==> src/rtl/matriz_loader.sv <==
// Serial 8-bit element loader that packs two square operand matrices into buses.
// Optional LOADER_TRANSPOSE_B_EN: pack B transposed (B(r,c) -> slot (c,r)).
module matriz_loader #(
    parameter int unsigned ELEM_W  = 8,
    parameter int unsigned MAX_DIM = 5,
    parameter int unsigned BUS_W   = 256
) (
    input  logic              clk,
    input  logic              rst,
    input  logic              start,
    input  logic [2:0]        size,
    input  logic [ELEM_W-1:0] in_data,
    input  logic              in_valid,
    output logic              in_ready,
    output logic [BUS_W-1:0]  matriz_a,
    output logic [BUS_W-1:0]  matriz_b,
    output logic [2:0]        size_out,
    output logic              out_valid,
    input  logic              out_ack,
    output logic              busy,
    output logic              err
);

    localparam int unsigned IDX_W = $clog2(BUS_W);

    typedef enum logic [1:0] {IDLE, LOAD_A, LOAD_B, DONE} state_t;

    state_t           state_q, state_d;
    logic [2:0]       row_q, row_d;
    logic [2:0]       col_q, col_d;
    logic [2:0]       size_q, size_d;
    logic [BUS_W-1:0] a_q, a_d;
    logic [BUS_W-1:0] b_q, b_d;
    logic             err_q, err_d;

    logic             xfer;
    logic             size_ok;
    logic             last_col;
    logic             last_row;
    logic [IDX_W-1:0] off_a;
    logic [IDX_W-1:0] off_b;

    assign in_ready = (state_q == LOAD_A) || (state_q == LOAD_B);
    assign xfer     = in_valid && in_ready;
    assign size_ok  = (size >= 3'd2) && (size <= 3'd5);
    assign last_col = (col_q == size_q - 3'd1);
    assign last_row = (row_q == size_q - 3'd1);

    // Fixed MAX_DIM stride regardless of the loaded size
    assign off_a = IDX_W'((32'(row_q) * MAX_DIM + 32'(col_q)) * ELEM_W);
`ifdef LOADER_TRANSPOSE_B_EN
    assign off_b = IDX_W'((32'(col_q) * MAX_DIM + 32'(row_q)) * ELEM_W);
`else
    assign off_b = off_a;
`endif

    always_comb begin
        state_d = state_q;
        row_d   = row_q;
        col_d   = col_q;
        size_d  = size_q;
        a_d     = a_q;
        b_d     = b_q;
        err_d   = err_q;
        unique case (state_q)
            IDLE: begin
                if (start) begin
                    if (size_ok) begin
                        state_d = LOAD_A;
                        size_d  = size;
                        a_d     = '0;
                        b_d     = '0;
                        row_d   = 3'd0;
                        col_d   = 3'd0;
                        err_d   = 1'b0;
                    end else begin
                        err_d = 1'b1;
                    end
                end
            end
            LOAD_A, LOAD_B: begin
                if (xfer) begin
                    if (state_q == LOAD_A) a_d[off_a +: ELEM_W] = in_data;
                    else                   b_d[off_b +: ELEM_W] = in_data;
                    if (last_col) begin
                        col_d = 3'd0;
                        if (last_row) begin
                            row_d   = 3'd0;
                            state_d = (state_q == LOAD_A) ? LOAD_B : DONE;
                        end else begin
                            row_d = row_q + 3'd1;
                        end
                    end else begin
                        col_d = col_q + 3'd1;
                    end
                end
            end
            DONE: begin
                if (out_ack) state_d = IDLE;
            end
            default: state_d = IDLE;
        endcase
    end

    always_ff @(posedge clk) begin
        if (!rst) begin
            state_q <= IDLE;
            row_q   <= 3'd0;
            col_q   <= 3'd0;
            size_q  <= 3'd0;
            a_q     <= '0;
            b_q     <= '0;
            err_q   <= 1'b0;
        end else begin
            state_q <= state_d;
            row_q   <= row_d;
            col_q   <= col_d;
            size_q  <= size_d;
            a_q     <= a_d;
            b_q     <= b_d;
            err_q   <= err_d;
        end
    end

    assign matriz_a  = a_q;
    assign matriz_b  = b_q;
    assign size_out  = size_q;
    assign out_valid = (state_q == DONE);
    assign busy      = (state_q != IDLE);
    assign err       = err_q;

endmodule

==> config.mk <==
export PLATFORM = ihp-sg13g2
export DESIGN_NAME = matriz_loader
export DESIGN_NICKNAME = d
export VERILOG_FILES = /design/src/rtl/matriz_loader.sv
export SDC_FILE = /design/constraint.sdc
export NUM_CORES = 1
export LEC_CHECK = 0
export BUFFER_PORTS_ARGS = -buffer_cell sg13g2_buf_2
export CELL_PAD_IN_SITES_DETAIL_PLACEMENT = 1
export CELL_PAD_IN_SITES_GLOBAL_PLACEMENT = 1
export CORE_MARGIN = 20
export CORE_UTILIZATION = 46
export CTS_CLUSTER_DIAMETER = 120
export DETAILED_ROUTE_END_ITERATION = 6
export GPL_ROUTABILITY_DRIVEN = 0
export MAX_ROUTING_LAYER = Metal4
export PLACE_DENSITY = 0.93
export RECOVER_POWER = 25
export SLEW_MARGIN = 15
export SYNTH_ARGS = -nofsm -noshare
export SYNTH_HDL_FRONTEND = slang
export SYNTH_SLANG_ARGS = --single-unit
export TNS_END_PERCENT = 100
==> constraint.sdc <==
create_clock -name clk -period 3.5 [get_ports clk]
set_input_delay 0.175 -clock clk [delete_from_list [all_inputs] [get_ports clk]]
set_output_delay 0.175 -clock clk [all_outputs]
set_load 0.1 [all_outputs]
# --- After elaboration in Yosys (flattened, before gate mapping) ---
# Cells that the tools add are included.
totals:
  input_bits: 16
  elab_cells: 72
  ff_bits: 524
  output_inout_bits: 519
classes:
  n_lt_le_gt_ge: 2
  n_mux: 28
  n_eq_ne: 13
  n_shift: 2
  n_reduce_logical: 14
  multipliers: 1
  n_addsub: 5
ops:
  columns: ["operator", "n"]
  rows:
  - ["two-way mux 256 bit", 6]
  - ["case mux 256 bit (2 select lines)", 2]
  - ["bitwise mux 256 bit", 2]
  - ["variable shift 8 x 10 -> 256 bit (first input constant)", 1]
  - ["indexed part select 8 x 10 -> 256 bit", 1]
  - ["two-way mux 3 bit", 7]
  - ["AND reduction 5 bit", 3]
  - ["!= test 2 bit (second input constant)", 7]
  - ["two-way mux 2 bit", 6]
  - ["case mux 3 bit (2 select lines)", 2]
  - ["negator 8 -> 10 bit", 1]
  - ["adder 3 x 1 -> 3 bit (second input constant)", 2]
  - ["equality test 3 bit", 2]
  - ["case mux 2 bit (3 select lines)", 1]
  - ["AND reduction 6 bit", 1]
  - ["adder 5 x 3 -> 5 bit", 1]
  - ["multiplier 3 x 3 -> 5 bit (second input constant)", 1]
  - ["equality test 2 bit (second input constant)", 2]
  - ["AND reduction 4 bit", 1]
  - ["nonzero test 2 bit", 2]
  - ["greater-or-equal comparator 3 x 2 -> 1 bit (second input constant)", 1]
  - ["<= comparator 3 bit (second input constant)", 1]
  - ["AND reduction 3 bit", 1]
  - ["subtractor 3 x 1 -> 3 bit (second input constant)", 1]
  - ["8 further kinds", 10]

# --- Logic depth before layout (Yosys ltp) ---
# Gate-level depths: netlist (run 1).
depth:
  ltp_word: 8
  depth_mapped: 12
  ltp_nobuf: 6

# --- Worst setup path before layout (run 1) ---
# No wires, ideal clock.
synth_timing:
  path_kind: "register to register"
  start: "reg size_q[1], in the netlist size_out[1]"
  end: "reg state_q[0]"
  stages_incl_launch_ff: 9
  setup_slack_ps: 1887
  t_arrival_ps: 1469
  n_path_buf: 2
  cell_sequence: "dfrbpq_1 buf_1 nand2_1 nor4_1 a221oi_1 buf_4 nor3_1 mux2_1 a221oi_1"
synth_via:
  elab_chain_cells: 4
synth_lines:
  columns: ["element", "line", "source"]
  rows:
  - ["start: declaration", "31", "logic [2:0] size_q, size_d;"]
  - ["start signal: assignment", "118", "size_q <= size_d;"]
  - ["subtractor 3 x 1 -> 3 bit *", "46, 47", null]
  - ["equality test 3 bit, on equally long branches", "47, 46", null]
  - ["!= test 2 bit (no source line)", null, null]
  - ["AND reduction 6 bit (no source line) *", null, null]
  - ["end signal: assignment", "115", "state_q <= state_d;"]
  - ["end: declaration", "28", "state_t state_q, state_d;"]
# Mark *: on every way between the ends. The rest lies on a longest branch, timed or not.
# A chain may end at the register's enable or synchronous reset.

# --- Final worst setup path (run 1) ---
layout_timing:
  start: "reg row_q[1]"
  end: "reg a_q[31], in the netlist matriz_a[31]"
layout_via:
  elab_chain_cells: 8
layout_lines:
  columns: ["element", "line", "source"]
  rows:
  - ["start: declaration", "29", "logic [2:0] row_q, row_d;"]
  - ["start signal: assignment", "116", "row_q <= row_d;"]
  - ["multiplier 3 x 3 -> 5 bit *", "50", "assign off_a = IDX_W'((32'(row_q) * MAX_DIM + 32'(col_q)) * ELEM_W);"]
  - ["adder 5 x 3 -> 5 bit *", "50", null]
  - ["negator 8 -> 10 bit *", "83", "if (state_q == LOAD_A) a_d[off_a +: ELEM_W] = in_data;"]
  - ["indexed part select 8 x 10 -> 256 bit or variable shift 8 x 10 -> 256 bit (tied branches)", "83", null]
  - ["bitwise mux 256 bit *", "83", null]
  - ["two-way mux 256 bit *", "83", null]
  - ["two-way mux 256 bit *", "82", "if (xfer) begin"]
  - ["case mux 256 bit (2 select lines) *", "65", "unique case (state_q)"]
  - ["end signal: assignment", "111", "a_q <= '0;"]
  - ["end signal: assignment", "119", "a_q <= a_d;"]
  - ["end: declaration", "32", "logic [BUS_W-1:0] a_q, a_d;"]
# Mark *: on every way between the ends. The rest lies on a longest branch, timed or not. The select of a mux whose other input is x is not followed.

==> results of run 1 <==
-- cells in the final DEF, fill, tap and decap left out, types with 2 or more instances in the layout --
| cell type | instances |
|---|---|
| dfrbpq_1 | 524 |
| tiehi | 524 |
| buf_1 | 441 |
| o21ai_1 | 357 |
| nand2_1 | 347 |
| buf_2 | 274 |
| nor2_1 | 132 |
| nand3_1 | 126 |
| a22oi_1 | 123 |
| a21o_1 | 104 |
| buf_16 | 98 |
| inv_1 | 77 |
| and2_1 | 65 |
| a21oi_1 | 61 |
| or2_1 | 59 |
| nor2b_1 | 56 |
| nand2b_1 | 54 |
| nand4_1 | 28 |
| nor3_1 | 27 |
| mux2_1 | 21 |
| a221oi_1 | 18 |
| and4_1 | 15 |
| nand3b_1 | 13 |
| nor4_1 | 9 |
| inv_2 | 6 |
| nand2_2 | 5 |
| a21oi_2 | 5 |
| and3_1 | 5 |
| or3_1 | 4 |
| xor2_1 | 4 |
| nor2b_2 | 3 |
| nor2_2 | 3 |
| xnor2_1 | 2 |
| nor3_2 | 2 |
-- cell usage after synthesis --
cell type  instances  area [µm²]
buf_16             7         318
nor2b_1           56         508
nor4_2             1        21.8
nor3_2             2        32.7
nand2_1          347        2520
and4_1            15         218
buf_2            114        1030
nand4_1           28         305
nor3_1            27         245
nor2_2             3        32.7
nor2b_2            3        38.1
or2_1             59         535
nor2_1           132         958
tiehi              1        7.26
a22oi_1          123        1330
o21ai_1          357        3240
inv_1             76         414
nand3_1          126        1140
a21o_1           104        1320
mux2_1            21         381
nand2_2            5        54.4
inv_4              1        10.9
buf_4             58         842
or4_1              1        14.5
inv_2              5        36.3
xor2_1             4        58.1
and3_1             5        63.5
nand2b_1          54         490
xnor2_1            2        29.0
and2_1            65         590
buf_1            126         914
dfrbpq_1         524       25700
a21oi_1           61         553
buf_8             29         684
a21oi_2            5        72.6
a221oi_1          18         261
nor4_1             9        98.0
nand3b_1          13         165
or3_1              4        50.8
-- cell type report --
cell class / instances / area, µm² / share of cell area (%)
clock inverter: 2 / 12.7 / 0.0229
tie: 524 / 3800 / 6.86
clock buffer: 99 / 4470 / 8.06
multi-input combinational: 1650 / 15300 / 27.7
inverter: 82 / 461 / 0.831
sequential: 524 / 25700 / 46.3
timing repair buffer: 716 / 5700 / 10.3
-- metrics by stage --
step / std cells / total power [mW] / cell area [µm²]
2_1_floorplan: 3114 / 8.61 / 49100
3_3_place_gp: 3495 / 8.70 / 51400
3_5_place_dp: 3495 / 8.71 / 51400
4_1_cts: 3597 / 14.8 / 55900
5_1_grt: 3597 / 15.1 / 55500
6_report: 3597 / 14.8 / 55500
-- critical path: cells and delay by family (launching register included) --
kind | cells | cell delay, ns
and+or+nand+nor | 3 | 0.56
buffers and inverters | 4 | 0.91
AOI/OAI and AO/OA | 3 | 0.83
DFF | 1 | 0.26
-- how the worst min path moves through the flow --
| stage | from | endpoint | slack (ns) | cells past startpoint |
|---|---|---|---|---|
| after floorplan | out_ack | state_q[0] | 0.26 | 1 |
| after global placement | matriz_b[136] | matriz_b[136] | 0.27 | 2 |
| after detailed placement | matriz_b[206] | matriz_b[206] | 0.28 | 2 |
| after CTS | size[0] | size_out[0] | 0.02 | 3 |
| after global routing | size[0] | size_out[0] | 0.01 | 3 |
| final | size[0] | size_out[0] | 0.06 | 3 |
-- where the power goes --
group | internal, mW | switching (mW)
sequential | 8.12 | 0.00591
combinational | 0.0809 | 0.477
clock | 4.09 | 2.03
-- cells by family (layout without fill, tap and decap cells) --
group                     count (synthesis)  after routing  synth area share [%]
AOI/OAI and AO/OA                       668            668                  15.0
xor gates and xnor gates                  6              6                 0.192
buffers and inverters                   416            899                  9.40
DFF                                     524            524                  56.7
muxes                                    21             21                 0.842
other                                     1            524                0.0160
and+or+nand+nor                         955            955                  17.9
-- flip-flops by register name, indices dropped and copies added, names as in the netlist --
| name | cells |
|---|---|
| matriz_b | 256 |
| col_q | 3 |
| row_q | 3 |
| err | 1 |
| state_q | 2 |
| matriz_a | 256 |
| size_out | 3 |
-- metal layers --
layer / track usage, % / vias to the layer above
Metal4: 0.453 / 0
Metal5: - / -
Metal2: 35.1 / 11300
Metal1: - / 10600
Metal3: 24.7 / 708
-- what timing repair did --
item                                    in CTS  in global routing
endpoints found under the hold margin        1                  0
setup buffers                                0                  0
hold buffers                                 1                  0
endpoints found under the setup margin       0                  0
==> impl_metrics.yaml, run 1 <==
setup_path:
  critPathMostFrequentCell: "buf_1"
  crit_end: "matriz_a[31]"
  cp_cell_sequence: "buf_1, nor3_1, a21o_1, a221oi_1, buf_1, buf_1, nand3b_1, buf_1, or2_1, o21ai_1"
  crit_path_end_kind: "flop"
  max_stage_delay_ns: 0.64
  reg2reg_to: "matriz_a[31]"
  crit_required_ns: 3.70
  crit-reg2reg-launch: "row_q[1]"
  crit_path_max_fanout: 8
  critPathLaunchType: "flop"
  startpoint: "row_q[1]"
  arrival_ns: 2.88
  worstRegToRegCells: 10
  ff2ff_setup_slack_ns: 0.82
  slowest_stage: "a221oi_1"
  worstSetupPathType: "reg -> reg"
floorplanning:
  die_x_um: 354
  io_pins: 535
  num_tap_cells: 0
  core_area_um2: 97200
  die_h_um: 354
  initial_core_util_pct: 46.6
  rows: 82
  dieArea_um2: 125000
yosys:
  postSynthAreaPerCell_um2: 17.5
  yosys_warnings: 1
  syn-cell-area_um2: 45300
  ys_seq_elements: 524
  yosysSeqAreaShare_pct: 56.7
  synth_cell_types: 39
  synthCells: 2591
outcome:
  violations: "max-fanout violations"
  status: "complete, but fails checks"
routing:
  drt-wirelength-per-cell_um: 40.9
  wl_metal2_mm: 73.4
  dr.pass1.iters: 5
  wl_metal3_mm: 68.7
  drt_iter0_markers: 1680
  metal4WireLength_mm: 4.89
  drc: 0
  top_layer: "Metal4"
  routed_wl_mm: 147
  via_count: 22600
  routed_via_density: 6.28
  ant_nets: 0
cts:
  clk_pin_slew_worst_paths_ns: 0.03
  cts_buffers: 84
  cts.sinks: 524
  clkLatencyLatePin_ns: 0.35
  ctsHtreeMaxLevel: 4
  clockBufferDepth: 3
  cts_resized: 0
  cts_tree: "built"
  cts-root-buf: "buf_16"
timing:
  drv_fanout: 1
  rsz0062_at_grt: "false"
  slew_viol_final: 0
  fin_crit_sh_pct: 76.6
  fin_setup_tns_ns: 0
  skew_ns: 0.0190
  hold_viol_final: 0
  max_freq_mhz: 373
  setup_slack_ns: 0.819
  worst_slew_pin_slew_ns: 0.795
  min_period_ns: 2.68
  setup_violations: 0
  slew-limit-headroom_pct: 68.3
  holdWs_ns: 0.0560
pwr:
  leakagePower_nw: 2540
  ir_worst_vdd_mv: 8.56
  p_per_area_nw_per_um2: 267
finish:
  fillers: 6474
  syn2layout_area_growth_pct: 22.5
  finalNetCount: 3598
  postLayoutCoreUtil_pct: 57.1
  num_antenna_cells: 0
  drive_gt1_share_pct: 11.1
global_routing:
  grt.overflow.total: 0
  antenna_found_initial: 0
  grt_max_degree: 17
  grt_use_total_pct: 20.5
  grt_pass1_wl_mm: 209
  grt_pass1_vias: 23100
run:
  drv_cap: 0
min_path:
  hold_class: "in -> reg"
placed_design:
  numPortBuffers: 534
  hpwl_mm: 109
  place_ws_ns: 0.952
Note: power is estimated with default switching activity, not from simulation.
==> run 2, diff against run 1 <==
Settings changed: CORE_UTILIZATION 46 to 44, PLACE_DENSITY 0.93 to 0.89.
Clock period 3.5 ns to 2.5 ns, I/O delays scaled along.
==> impl_metrics.yaml, run 2 (synthesized netlist as in run 1, its figures left out) <==
pwr:
  leakagePower_nw: 2780
  power_mw: 20.7
  clkPwrFrac_pct: 41.1
  p_per_area_nw_per_um2: 369
  internal-power_mw: 17.2
  ir_worst_vdd_mv: 11.4
  p_seq_share_pct: 55.0
  swShare_pct: 16.8
  p_sw_mw: 3.47
  p_comb_share_pct: 3.9
timing:
  skew_ns: 0.0604
  rsz0062_at_grt: "true"
  drv_fanout: 1
  setup_slack_ns: 0.276
  fin_crit_sh_pct: 89.0
  slew-limit-headroom_pct: 74.4
  max_freq_mhz: 450
  min_period_ns: 2.22
  hold_viol_final: 0
  slew_viol_final: 0
  worst_slew_pin_slew_ns: 0.641
  setup_violations: 0
routing:
  drt_iter0_markers: 1328
  ant_nets: 0
  drt-wirelength-per-cell_um: 38.7
  metal4WireLength_mm: 4.10
  wl_metal3_mm: 69.2
  routed_via_density: 6.06
  via_count: 22200
  dr.pass1.iters: 5
  drc: 0
  wl_metal2_mm: 68.5
  routed_wl_mm: 142
cts:
  clockBufferDepth: 3
  clk_pin_slew_worst_paths_ns: 0.03
  cts_buffers: 84
  clkLatencyLatePin_ns: 0.38
  cts_tree: "built"
  cts-root-buf: "buf_16"
  cts.sinks: 524
  ctsHtreeMaxLevel: 4
floorplanning:
  initial_core_util_pct: 44.5
  die_x_um: 361
  rows: 84
  num_tap_cells: 0
  io_pins: 535
  dieArea_um2: 130000
  die_h_um: 361
  core_area_um2: 102000
placed_design:
  place_ws_ns: 0.320
  numPortBuffers: 534
  place_inst: 3539
  hpwl_mm: 108
setup_path:
  worstRegToRegCells: 9
  crit_path_end_kind: "flop"
  critPathLaunchType: "flop"
  arrival_ns: 2.45
  worstSetupPathType: "reg -> reg"
  crit_path_max_fanout: 8
  crit_required_ns: 2.72
finish:
  postLayoutCoreUtil_pct: 55.2
  layout_common_cells: "dfrbpq_1 (524), tiehi (524), buf_1 (479)"
  drive_gt1_share_pct: 11.4
  finalNetCount: 3664
  syn2layout_area_growth_pct: 23.9
  fin_cells: 3663
  num_antenna_cells: 0
outcome:
  status: "complete, but fails checks"
  violations: "max-fanout violations"
min_path:
  hold_class: "in -> reg"
  hold_depth: 3
global_routing:
  antenna_found_initial: 0
  grt_pass1_vias: 23100
  grt.overflow.total: 0
  grt_pass1_wl_mm: 201
  grt_use_total_pct: 18.9
  grt_max_degree: 17
run:
  drv_cap: 0
## run 2: power groups by stage
stage / logic [mW] / clock network (mW) / registers [mW]
after detailed placement: 0.732 / 0 / 11.5
after global placement: 0.725 / 0 / 11.5
after CTS: 0.746 / 8.50 / 11.4
final: 0.800 / 8.50 / 11.4
after global routing: 0.865 / 8.84 / 11.4
after floorplan: 0.555 / 0 / 11.5
## run 2: stage by stage
step	instance area (µm²)	hold WS [ns]	setup TNS, ns
after global routing	56100	0.0325	-0.00891
after CTS	56300	0.0234	0
after floorplan	49100	0.211	0
after global placement	51800	0.270	0
final	56100	0.127	0
after detailed placement	51800	0.275	0
## run 2: critical path, cell delays in order, from the launching register on
cell and delay, ns:
dfrbpq_1 0.27, buf_1 0.21, a21oi_1 0.11, o21ai_1 0.13, a221oi_1 0.13, buf_1 0.15
buf_1 0.16, a221oi_1 0.56, nor2b_1 0.25, a21o_1 0.11
## run 2: repair_timing
item	4_1_cts	5_1_grt
hold buffers	4	10
setup buffers	0	9
hold endpoints to repair	5	20
gates resized for setup	0	3
setup endpoints to repair	0	23
## run 2: layout make-up
type	count	area, µm²
Timing Repair Buffer	782	6350
Clock buffer	99	4450
Inverter	82	461
Tie cell	524	3800
Sequential cell	524	25700
Fill cell	6864	45600
Multi-Input combinational cell	1650	15300
Clock inverter	2	18.1
## run 2: path summary, 6_finish.rpt
check / from / endpoint / slack, ns
worst max-delay path: col_q[1] / matriz_a[155] / 0.28
worst min-delay path: in_data[3] / matriz_b[51] / 0.13
worst max register to register: col_q[1] / matriz_a[155] / 0.28
worst min register to register: matriz_b[226] / matriz_b[226] / 0.28
## run 2: layer usage
metal,track usage [%],vias to the layer above,share of wire (%)
Metal2,31.2,10900,48
Metal1,-,10700,-
Metal5,-,-,0
Metal3,24.0,587,49
Metal4,0.191,0,2.9
